`config.mk`:
```
export PLATFORM = ihp-sg13g2
export DESIGN_NAME = inv_mix_column_iter
export DESIGN_NICKNAME = d
export VERILOG_FILES = /design/src/rtl/inv_mix_column_iter.sv
export SDC_FILE = /design/constraint.sdc
export NUM_CORES = 1
export LEC_CHECK = 0
export BUFFER_PORTS_ARGS = -buffer_cell sg13g2_buf_2
export CORE_MARGIN = 22
export CORE_UTILIZATION = 28
export DETAILED_ROUTE_END_ITERATION = 8
export GPL_ROUTABILITY_DRIVEN = 0
export PLACE_DENSITY = 0.57
export SLEW_MARGIN = 20
export SYNTH_ARGS = -nofsm -noshare
export SYNTH_HDL_FRONTEND = slang
export SYNTH_SLANG_ARGS = --single-unit
export TNS_END_PERCENT = 30
```
`constraint.sdc`:
```
create_clock -name clk -period 2.3 [get_ports clk]
set_input_delay 0 -clock clk [delete_from_list [all_inputs] [get_ports clk]]
set_output_delay 0 -clock clk [all_outputs]
set_load 0.005 [all_outputs]
```
`src/rtl/inv_mix_column_iter.sv`:
```
// inv_mix_column_iter
// Iterative AES InvMixColumns: takes one 128-bit state via valid/ready,
// rewrites one 32-bit column per clock through a single shared GF(2^8)
// datapath, then presents the result via valid/ready.
//
// Optional build macro: INV_MIX_FWD_EN
//   Defined   - adds input `mode`, latched at accept; mode=1 selects the
//               forward MixColumns matrix, mode=0 the inverse one.
//   Undefined - inverse matrix only; no forward logic is present.
//
// state | meaning
// IDLE  | ready for a new block, in_ready=1
// PROC  | rewriting column r_col of the buffer each cycle
// DONE  | result held on mixed_state with out_valid=1 until out_ready
module inv_mix_column_iter #(
  parameter int BLOCK_LENGTH = 128,
  parameter int WORD_SIZE    = 32
) (
  input  logic                    clk,
  input  logic                    rst,
  input  logic                    in_valid,
  output logic                    in_ready,
  input  logic [BLOCK_LENGTH-1:0] state,
`ifdef INV_MIX_FWD_EN
  input  logic                    mode,
`endif
  output logic                    out_valid,
  input  logic                    out_ready,
  output logic [BLOCK_LENGTH-1:0] mixed_state,
  output logic                    busy
);

  typedef enum logic [1:0] {
    S_IDLE = 2'd0,
    S_PROC = 2'd1,
    S_DONE = 2'd2
  } fsm_t;

  fsm_t                    r_fsm;
  logic [1:0]              r_col;
  logic [BLOCK_LENGTH-1:0] r_buf;
  logic                    r_in_ready;
  logic                    r_out_valid;
  logic                    r_busy;
`ifdef INV_MIX_FWD_EN
  logic                    r_mode;
`endif

  logic [WORD_SIZE-1:0]    w_col;
  logic [WORD_SIZE-1:0]    w_mixed;
  logic [7:0]              w_a  [4];
  logic [7:0]              w_x2 [4];
  logic [7:0]              w_x4 [4];
  logic [7:0]              w_x8 [4];
  logic [7:0]              w_inv[4];
`ifdef INV_MIX_FWD_EN
  logic [7:0]              w_fwd[4];
`endif

  // Multiply by x in GF(2^8), reducing by 0x11B.
  function automatic logic [7:0] xtime(input logic [7:0] b);
    return {b[6:0], 1'b0} ^ (b[7] ? 8'h1b : 8'h00);
  endfunction

  assign in_ready    = r_in_ready;
  assign out_valid   = r_out_valid;
  assign busy        = r_busy;
  assign mixed_state = r_buf;

  // Select the column being processed; column 0 is the top word.
  always_comb begin
    w_col = r_buf[127:96];
    case (r_col)
      2'd0:    w_col = r_buf[127:96];
      2'd1:    w_col = r_buf[95:64];
      2'd2:    w_col = r_buf[63:32];
      default: w_col = r_buf[31:0];
    endcase
  end

  // Split into bytes (byte 0 is the MSB) and build the xtime chains once,
  // so every matrix coefficient is a XOR of shared partial products.
  always_comb begin
    for (int i = 0; i < 4; i++) begin
      w_a[i]  = w_col[31-8*i -: 8];
      w_x2[i] = xtime(w_a[i]);
      w_x4[i] = xtime(w_x2[i]);
      w_x8[i] = xtime(w_x4[i]);
    end
  end

  // Inverse circulant (0e 0b 0d 09):
  //   0e = x8^x4^x2, 0b = x8^x2^x, 0d = x8^x4^x, 09 = x8^x
  always_comb begin
    for (int i = 0; i < 4; i++) begin
      w_inv[i] = (w_x8[i]         ^ w_x4[i]         ^ w_x2[i])
               ^ (w_x8[(i+1)%4]   ^ w_x2[(i+1)%4]   ^ w_a[(i+1)%4])
               ^ (w_x8[(i+2)%4]   ^ w_x4[(i+2)%4]   ^ w_a[(i+2)%4])
               ^ (w_x8[(i+3)%4]   ^ w_a[(i+3)%4]);
    end
  end

`ifdef INV_MIX_FWD_EN
  // Forward circulant (02 03 01 01), reusing the same x2 products.
  always_comb begin
    for (int i = 0; i < 4; i++) begin
      w_fwd[i] = w_x2[i]
               ^ (w_x2[(i+1)%4] ^ w_a[(i+1)%4])
               ^ w_a[(i+2)%4]
               ^ w_a[(i+3)%4];
    end
  end

  // Pick the matrix chosen when the block was accepted.
  always_comb begin
    w_mixed = {w_inv[0], w_inv[1], w_inv[2], w_inv[3]};
    if (r_mode)
      w_mixed = {w_fwd[0], w_fwd[1], w_fwd[2], w_fwd[3]};
  end
`else
  // Inverse-only build: result is the InvMix column.
  always_comb begin
    w_mixed = {w_inv[0], w_inv[1], w_inv[2], w_inv[3]};
  end
`endif

  // Control FSM with registered handshake outputs and the column buffer.
  always_ff @(posedge clk) begin
    if (rst) begin
      r_fsm       <= S_IDLE;
      r_col       <= 2'd0;
      r_buf       <= '0;
      r_in_ready  <= 1'b1;
      r_out_valid <= 1'b0;
      r_busy      <= 1'b0;
`ifdef INV_MIX_FWD_EN
      r_mode      <= 1'b0;
`endif
    end else begin
      case (r_fsm)
        S_IDLE: begin
          if (in_valid && r_in_ready) begin
            r_buf      <= state;
            r_col      <= 2'd0;
            r_fsm      <= S_PROC;
            r_in_ready <= 1'b0;
            r_busy     <= 1'b1;
`ifdef INV_MIX_FWD_EN
            r_mode     <= mode;
`endif
          end
        end
        S_PROC: begin
          case (r_col)
            2'd0:    r_buf[127:96] <= w_mixed;
            2'd1:    r_buf[95:64]  <= w_mixed;
            2'd2:    r_buf[63:32]  <= w_mixed;
            default: r_buf[31:0]   <= w_mixed;
          endcase
          r_col <= r_col + 2'd1;
          if (r_col == 2'd3) begin
            r_fsm       <= S_DONE;
            r_out_valid <= 1'b1;
          end
        end
        S_DONE: begin
          // Return to IDLE first; a new block is only taken on a later edge.
          if (out_ready) begin
            r_fsm       <= S_IDLE;
            r_out_valid <= 1'b0;
            r_in_ready  <= 1'b1;
            r_busy      <= 1'b0;
          end
        end
        default: begin
          r_fsm       <= S_IDLE;
          r_col       <= 2'd0;
          r_in_ready  <= 1'b1;
          r_out_valid <= 1'b0;
          r_busy      <= 1'b0;
        end
      endcase
    end
  end

endmodule

```
==> impl_metrics.yaml, run 1 <==
run_status:
  status: "finished, violations left"
  violations: "max-fanout violations"
sta:
  clock_skew_ps: 11.1
  fmax_ghz: 0.458
  hold_viol: 0
  drv_fanout: 1
  report.final.setup_viol: 0
  rsz0062_at_grt: "true"
  period_share_pct: 94.9
  setup_ws_ps: 116
  min_period_ps: 2180
  timing.final.max_slew_violations: 0
  slew-limit-headroom_pct: 85.0
  worst_slew_pin_slew_ps: 376
floorplanning:
  ios: 263
  coreArea_um2: 57400
  initial_core_util_pct: 28.4
  taps: 0
  fp.dieArea_um2: 81500
  fp.dieH_um: 285
  rows: 63
  die_x_um: 285
synthesis:
  netlist_instances: 946
  syn-cell-area_um2: 16300
  yosys_warnings: 1
  synth_xor_area_share_pct: 18.9
  synth_largest_area_cell: "dfrbpq_1"
  synthSimpleGateAreaFrac_pct: 6.29
  ys_top_cells_by_area: "dfrbpq_1, xnor2_1, a221oi_1, mux4_1, a21oi_1"
  synth_cell_types: 30
  yosysSeqAreaShare_pct: 40.5
  synth_compound_area_share_pct: 17.1
  syn_avg_cell_area_um2: 17.3
  synthMuxAreaShare_pct: 8.15
  yosysTopAreaCellShare_pct: 40.5
  synth_comb_area_leader: "XOR/XNOR gates"
  ys_ff_latch: 135
drt:
  drt_pass1_iterations: 5
  drc: 0
  wl_metal2_um: 26600
  drt-initial-drc-count: 568
  routed_via_density: 5.67
  wl_metal4_um: 1270
  drt-total-wl_um: 54000
  dr_wl_metal3_um: 26100
  drtAntennaViolNets: 0
  vias: 9169
  highest_layer: "Metal5"
  avgRoutedWirePerCell_um: 33.4
placed_design:
  dpl_cell_area_um2: 20000
  pre_cts_ws_ps: -63.1
  portBuffers: 262
  dp_hpwl_um: 43200
  dp_cells: 1396
layout:
  final_area_um2: 24000
  final_common_cell: "buf_2"
  syn_to_final_growth_pct: 47.3
  n_antenna_cell: 0
  drive_gt1_share_pct: 22.2
  stdcell_count: 1618
  final_net_count: 1745
  final_cell_mix: "buf_2, xnor2_1, buf_1"
setup_path:
  rr_startpoint: "r_col[0]"
  worstReg2RegEnd: "mixed_state[91]"
  path_buf_inv: 3
  cp.arrival_ps: 2410
  cp_max_fo: 5
  cp.required_ps: 2530
  crit_start: "r_col[0]"
  crit_cells: 11
  start_kind: "register"
  cp_slowest_cell: "mux4_1"
  reg2reg_depth: 11
  critical_path.most_common_cell: "xnor2_1"
  slowest_delay_ps: 310
  cp_top_family: "XOR/XNOR gates"
  worstPathCellList: "buf_4 > buf_8 > mux4_1 > xor2_1 > xnor2_1 > xnor2_1 > xnor2_1 > xnor2_1 > buf_2 > mux2_1 > a221oi_1"
  crit_end: "mixed_state[91]"
  endpoint_kind: "register"
  timing.reg2reg.setup_slack_ps: 120
  worstSetupPathType: "reg -> reg"
power_and_ir_drop:
  combPwrFrac_pct: 45.8
  powerDensity_nw_per_um2: 523
  total_leakage_power_nw: 2260
  power_switching_w: 0.00410
  ir_drop_mv: 11.0
  clkPwrFrac_pct: 23.7
  power.total_w: 0.0126
  intPower_w: 0.00846
  pwr-share-seq_pct: 30.5
  switching_share_pct: 32.7
global_route:
  antenna_found_initial: 0
  grt_start_max_net_pins: 17
  grt_pass1_vias: 9599
  globalRouteTotalUtil_pct: 8.58
  grt_pass1_wl_um: 77100
  gr-total-overflow: 0
min_path:
  hold_path.class: "in -> reg"
clock_tree:
  root_buffer: "buf_8"
  clk_path_buf_depth: 3
  cts-htree-levels: 5
  cts_buffers: 49
  cts_sinks: 135
  path_clk_slew_ps: 30
  insertion_delay_ps: 370
  cts_tree: "done"
job:
  cap_violations: 0
[what timing repair did]
action | in CTS | in global routing
hold buffers | 131 | 1
resized for setup | 0 | 11
gates cloned | 0 | 0
endpoints found under the setup margin | 13 | 90
pin swaps | 2 | 20
endpoints found under the hold margin | 134 | 1
setup buffers | 3 | 31
[Yosys cell counts]
cell type	number
a21o_1	1
a21oi_1	122
a221oi_1	113
a22oi_1	2
and2_1	10
and2_2	1
and3_1	1
buf_1	64
buf_16	1
buf_2	12
buf_4	7
buf_8	6
dfrbpq_1	135
inv_1	110
mux2_1	5
mux2_2	1
mux4_1	32
nand2_1	26
nand2_2	2
nand2b_1	5
nand3_1	2
nand3b_1	1
nor2_1	15
nor2b_1	17
nor3_1	35
o21ai_1	1
or2_1	5
tiehi	1
xnor2_1	181
xor2_1	32
[kinds of logic after synthesis]
| family | count (synthesis) |
|---|---|
| xor gates and xnor gates | 213 |
| other | 1 |
| and+or+nand+nor | 120 |
| buffers and inverters | 200 |
| AOI/OAI and AO/OA | 239 |
| muxes | 38 |
| DFF | 135 |
[tightest hold or removal path: stages]
cell	delay, ps
dlygate4sd3_1	350
buf_2	130
nor2_1	60
[registers in the layout (all words and copies together), names as in the netlist]
register / flops
mixed_state: 128
r_col: 2
r_fsm: 2
busy: 1
in_ready: 1
out_valid: 1
[through the flow]
step           util, %  hold WS, ps  setup TNS, ps
2_1_floorplan        -          144              0
3_3_place_gp      34.9          215        -0.0655
3_5_place_dp      34.9          222           -424
4_1_cts           41.4         6.96              0
5_1_grt           41.9          182           -152
6_report          41.9          206              0
[per-layer routing]
metal / global-route usage (%) / up-vias
Metal1: - / 4649
Metal2: 20.0 / 4300
Metal3: 14.8 / 209
Metal4: 0.0160 / 11
Metal5: 0 / -
[power groups by stage]
stage / clock [W] / sequential, W / combinational, W
finish: 0.00298 / 0.00384 / 0.00575
detailed placement: 0 / 0.00386 / 0.00531
global placement: 0 / 0.00386 / 0.00531
floorplan: 0 / 0.00379 / 0.00374
CTS: 0.00301 / 0.00384 / 0.00551
global route: 0.00312 / 0.00387 / 0.00627
[area by class of cell]
class / instances / area [µm²]
inverter: 110 / 599
sequential: 135 / 6610
timing repair buffer: 572 / 6050
clock buffer: 49 / 1500
tie: 135 / 980
multi-input combinational: 610 / 8260
clock inverter: 7 / 38.1
fill: 3495 / 33300
[how the worst min path moves through the flow]
stage,from,end,slack (ps),cells after the start
after floorplan,out_ready,r_fsm[1],140,2
after global placement,rst,r_col[1],210,2
after detailed placement,state[67],mixed_state[67],220,3
after CTS,in_valid,in_ready,7,4
after global routing,state[35],mixed_state[35],180,4
final,rst,r_col[1],210,3
Note: power is estimated with default switching activity, not from simulation.
==> run 2: changes to the inputs <==
Settings changed: PLACE_DENSITY 0.57 to default.
==> impl_metrics.yaml, run 2 (same netlist as run 1, synthesis figures left out) <==
layout:
  final_common_cell: "buf_2"
  final_area_um2: 24000
  final_net_count: 1737
  syn_to_final_growth_pct: 46.8
  n_antenna_cell: 0
  nFillCells: 3508
  final_cell_mix: "buf_2, xnor2_1, buf_1"
  drive_gt1_share_pct: 21.9
  stdcell_count: 1610
  largest_reg_flops: 128
clock_tree:
  root_buffer: "buf_8"
  cts_tree: "done"
  clk_path_buf_depth: 3
  cts_sinks: 135
  cts_buffers: 49
  cts-htree-levels: 5
  insertion_delay_ps: 380
  path_clk_slew_ps: 30
placed_design:
  dp_cells: 1390
  portBuffers: 262
  dp_hpwl_um: 43900
  dpl_cell_area_um2: 19900
drt:
  routed_via_density: 5.79
  drtAntennaViolNets: 0
  drt-total-wl_um: 55500
  dr_wl_metal3_um: 26800
  drc: 0
  vias: 9320
  wl_metal2_um: 27100
  avgRoutedWirePerCell_um: 34.5
  drt_pass1_iterations: 4
  drt-initial-drc-count: 630
  wl_metal4_um: 1630
setup_path:
  start_kind: "register"
  worstSetupPathType: "reg -> reg"
  endpoint_kind: "register"
  cp.required_ps: 2520
  cp_max_fo: 7
  cp.arrival_ps: 2390
floorplanning:
  die_x_um: 285
  taps: 0
  rows: 63
  initial_core_util_pct: 28.4
  fp.dieH_um: 285
  coreArea_um2: 57400
  fp.dieArea_um2: 81500
  ios: 263
power_and_ir_drop:
  ir_drop_mv: 7.81
  total_leakage_power_nw: 2260
  pwr-share-seq_pct: 30.4
  intPower_w: 0.00843
  switching_share_pct: 33.4
  power_switching_w: 0.00423
  powerDensity_nw_per_um2: 528
  combPwrFrac_pct: 45.8
  clkPwrFrac_pct: 23.7
sta:
  slew-limit-headroom_pct: 80.0
  timing.final.max_slew_violations: 0
  rsz0062_at_grt: "true"
  fmax_ghz: 0.461
  hold_viol: 0
  period_share_pct: 94.3
  worst_slew_pin_slew_ps: 503
  report.final.setup_viol: 0
  drv_fanout: 1
  clock_skew_ps: 10.7
  min_period_ps: 2170
  whs_ps: 189
run_status:
  violations: "max-fanout violations"
  status: "finished, violations left"
job:
  cap_violations: 0
min_path:
  hold_path.class: "in -> reg"
global_route:
  globalRouteTotalUtil_pct: 8.77
  grt_pass1_vias: 9783
  antenna_found_initial: 0
  grt_pass1_wl_um: 78700
  gr-total-overflow: 0
  grt_start_max_net_pins: 17
==> run 2: cell count changes in the layout (fill, tap and decap cells not counted), sizes merged <==
cell / delta
buf: -8
==> run 2: area by class of cell <==
| type | count | area, µm² | share of cell area, % |
|---|---|---|---|
| Sequential cell | 135 | 6610 | 27.6 |
| Tie cell | 135 | 980 | 4.09 |
| Inverter | 110 | 599 | 2.50 |
| Clock buffer | 49 | 1500 | 6.28 |
| Multi-Input combinational cell | 610 | 8270 | 34.5 |
| Timing Repair Buffer | 564 | 5960 | 24.9 |
| Clock inverter | 7 | 38.1 | 0.159 |
==> run 2: path summary, 6_finish.rpt <==
| path | cells past startpoint | slack, ps | end | from |
|---|---|---|---|---|
| max | 12 | 130 | mixed_state[60] | r_col[0] |
| min | 3 | 190 | mixed_state[32] | rst |
| max reg2reg | 12 | 130 | mixed_state[60] | r_col[0] |
| min reg2reg | 2 | 320 | mixed_state[63] | mixed_state[63] |
==> run 2: routing by layer <==
metal,track usage [%],vias up,part of all wire (%)
Metal2,20.1,4433,49
Metal3,15.2,246,48
Metal4,0.282,2,2.9
Metal5,0,-,0.020
Metal1,-,4639,-
==> run 2: power by group through the flow <==
stage	Combinational, W	Sequential [W]	Clock [W]
after detailed placement	0.00530	0.00387	0
after CTS	0.00548	0.00385	0.00302
after global placement	0.00523	0.00387	0
after floorplan	0.00374	0.00379	0
after global routing	0.00625	0.00388	0.00314
final	0.00580	0.00386	0.00300
==> run 2: timing repair <==
item,4_1_cts,5_1_grt
setup endpoints to repair,0,77
hold endpoints to repair,132,0
setup buffers,0,32
resized for setup,0,13
hold buffers,132,0
==> run 2: worst max-delay path, stage by stage, from the launching register on <==
cell	delay, ps
dfrbpq_1	210
buf_8	110
buf_1	140
mux4_1	280
buf_4	90
xnor2_1	110
buf_2	140
xnor2_1	160
xor2_1	150
xnor2_1	110
xnor2_1	110
mux2_2	240
a221oi_1	140
==> run 2: per-stage QoR <==
stage | power, W | setup slack, ps | TNS (ps) | util [%]
after global routing | 0.0133 | -38.6 | -57.1 | 41.8
after detailed placement | 0.00917 | 24.7 | 0 | 34.8
after floorplan | 0.00754 | 428 | 0 | -
final | 0.0127 | 130 | 0 | 41.8
after global placement | 0.00910 | 84.5 | 0 | 34.8
after CTS | 0.0123 | 11.8 | 0 | 41.2
==> run 3: changes to the inputs <==
Settings changed: ABC_AREA from default to 1.
==> impl_metrics.yaml, run 3 <==
clock_tree:
  cts-htree-levels: 5
  root_buffer: "buf_8"
  path_clk_slew_ps: 30
  cts_tree: "done"
  cts_sinks: 135
  insertion_delay_ps: 390
  clk_path_buf_depth: 3
  cts_buffers: 49
layout:
  stdcell_count: 2195
  n_antenna_cell: 0
  drive_gt1_share_pct: 19.5
  multi_input_area_um2: 10700
  final-seq-area_um2: 6620
  final_cell_mix: "buf_2, nand2_1, a21oi_1"
  final_common_cell: "buf_2"
  largest_reg_flops: 128
  nFillCells: 4045
  syn_to_final_growth_pct: 46.0
  final_net_count: 2322
sta:
  rsz0062_at_grt: "true"
  hold_viol: 0
  timing.final.max_slew_violations: 0
  worst_slew_pin_slew_ps: 376
  slew-limit-headroom_pct: 85.0
  setup_ws_ps: 145
  drv_fanout: 1
  min_period_ps: 2150
  report.final.setup_viol: 0
  clock_skew_ps: 18.5
  period_share_pct: 93.7
  fmax_ghz: 0.464
global_route:
  grt_start_max_net_pins: 17
  grt_pass1_vias: 12600
  gr-total-overflow: 0
  antenna_found_initial: 0
  grt_pass1_wl_um: 99100
  globalRouteTotalUtil_pct: 9.91
synthesis:
  syn_avg_cell_area_um2: 12.9
  yosysSeqAreaShare_pct: 35.6
  synth_cell_types: 26
  synth_ff_type: "dfrbpq_1"
  netlist_instances: 1436
  ys_top_cells_by_area: "dfrbpq_1, a21oi_1, xnor2_1, nand2_1, o21ai_1"
  synth_largest_area_cell: "dfrbpq_1"
  yosysMostFrequentCell: "nand2_1"
  yosysTopAreaCellShare_pct: 35.6
  ys_ff_latch: 135
  syn-cell-area_um2: 18600
  synth_top_cells_by_count: "nand2_1, a21oi_1, xnor2_1"
  yosys_warnings: 1
drt:
  drt-initial-drc-count: 1265
  wl_metal2_um: 32500
  drtAntennaViolNets: 0
  avgRoutedWirePerCell_um: 32.0
  routed_via_density: 5.97
  drt-total-wl_um: 70300
  drt_pass1_iterations: 5
  wl_metal4_um: 6180
  vias: 13100
  drc: 0
  dr_wl_metal3_um: 31400
placed_design:
  portBuffers: 262
  dp_hpwl_um: 57000
  dp_cells: 1978
  pre_cts_ws_ps: -63.8
floorplanning:
  die_x_um: 302
  taps: 0
  initial_core_util_pct: 28.5
  fp.dieH_um: 302
  rows: 67
  coreArea_um2: 65200
  fp.dieArea_um2: 91000
  ios: 263
setup_path:
  cp_max_fo: 8
  cp.required_ps: 2540
  endpoint_kind: "register"
  cp.arrival_ps: 2400
  start_kind: "register"
  worstSetupPathType: "reg -> reg"
run_status:
  violations: "max-fanout violations"
  status: "finished, violations left"
min_path:
  hold_path.class: "in -> reg"
power_and_ir_drop:
  power.total_w: 0.0175
  ir_drop_mv: 26.6
  powerDensity_nw_per_um2: 646
  total_leakage_power_nw: 2570
job:
  cap_violations: 0
-- run 3: changes by cell type after synthesis, sizes merged, moves of 24 or more --
cell / before / now
mux4: 32 / 0
nand3: 2 / 97
o21ai: 1 / 152
nor3: 35 / 2
nand2: 28 / 300
a21oi: 122 / 258
xnor2: 181 / 157
nand2b: 5 / 30
a221oi: 113 / 18
nor2: 15 / 62
-- run 3: path summary, 6_finish.rpt --
check        startpoint               to  slack [ps]  cells after the start
max reg2reg    r_col[0]  mixed_state[70]         150                     16
min reg2reg        busy             busy         310                      2
max            r_col[0]  mixed_state[70]         150                     16
min                 rst  mixed_state[70]         180                      3
-- run 3: repair_timing --
| action | in CTS | in global routing |
|---|---|---|
| pin swaps | 7 | 21 |
| setup buffers | 8 | 21 |
| setup endpoints to repair | 25 | 110 |
| endpoints found under the hold margin | 133 | 1 |
| hold buffers | 131 | 1 |
| resized for setup | 2 | 36 |
-- run 3: kinds of logic (layout without fill, tap and decap cells) --
family,count (synthesis),in the layout,share of synthesized area [%]
and+or+nand+nor,510,510,21.8
AOI/OAI and AO/OA,433,433,21.7
buffers and inverters,184,809,7.42
xor gates and xnor gates,173,173,13.5
DFF,135,135,35.6
other,1,135,0.0390
-- run 3: routing by layer --
layer | share of wire, % | GRT usage [%]
Metal2 | 46 | 23.7
Metal3 | 45 | 16.0
Metal4 | 8.8 | 0.847
Metal5 | 0.29 | 0
-- run 3: worst max-delay path, cell delays in order (launching register included) --
cell,delay (ps)
dfrbpq_2,240
nor2_2,100
buf_2,170
buf_1,140
nand2_2,60
nand2_2,50
nor2_2,40
buf_8,90
xnor2_1,170
xnor2_1,220
buf_1,170
xnor2_1,120
inv_1,50
nand2b_1,40
nand3_1,110
buf_2,130
a221oi_1,120
-- run 3: stage by stage --
stage	setup TNS (ps)	hold WS, ps	cell area (µm²)	utilization [%]
global placement	-141	199	23000	35.4
detailed placement	-560	195	23000	35.4
CTS	0	25.5	26800	41.1
global route	-102	101	27100	41.6
floorplan	0	145	19600	-
finish	0	176	27100	41.6
-- run 3: layout make-up --
cell class,count,area share (%)
sequential,135,24.4
timing repair buffer,648,24.8
clock buffer,49,5.54
clock inverter,7,0.140
inverter,105,2.18
multi-input combinational,1116,39.4
tie,135,3.61
-- run 3: where the power goes --
| part | switching (W) | internal [W] | total (W) |
|---|---|---|---|
| clock network | 0.000895 | 0.00207 | 0.00297 |
| logic | 0.00593 | 0.00417 | 0.0101 |
| registers | 0.000432 | 0.00405 | 0.00448 |
| total | 0.00726 | 0.0103 | 0.0175 |
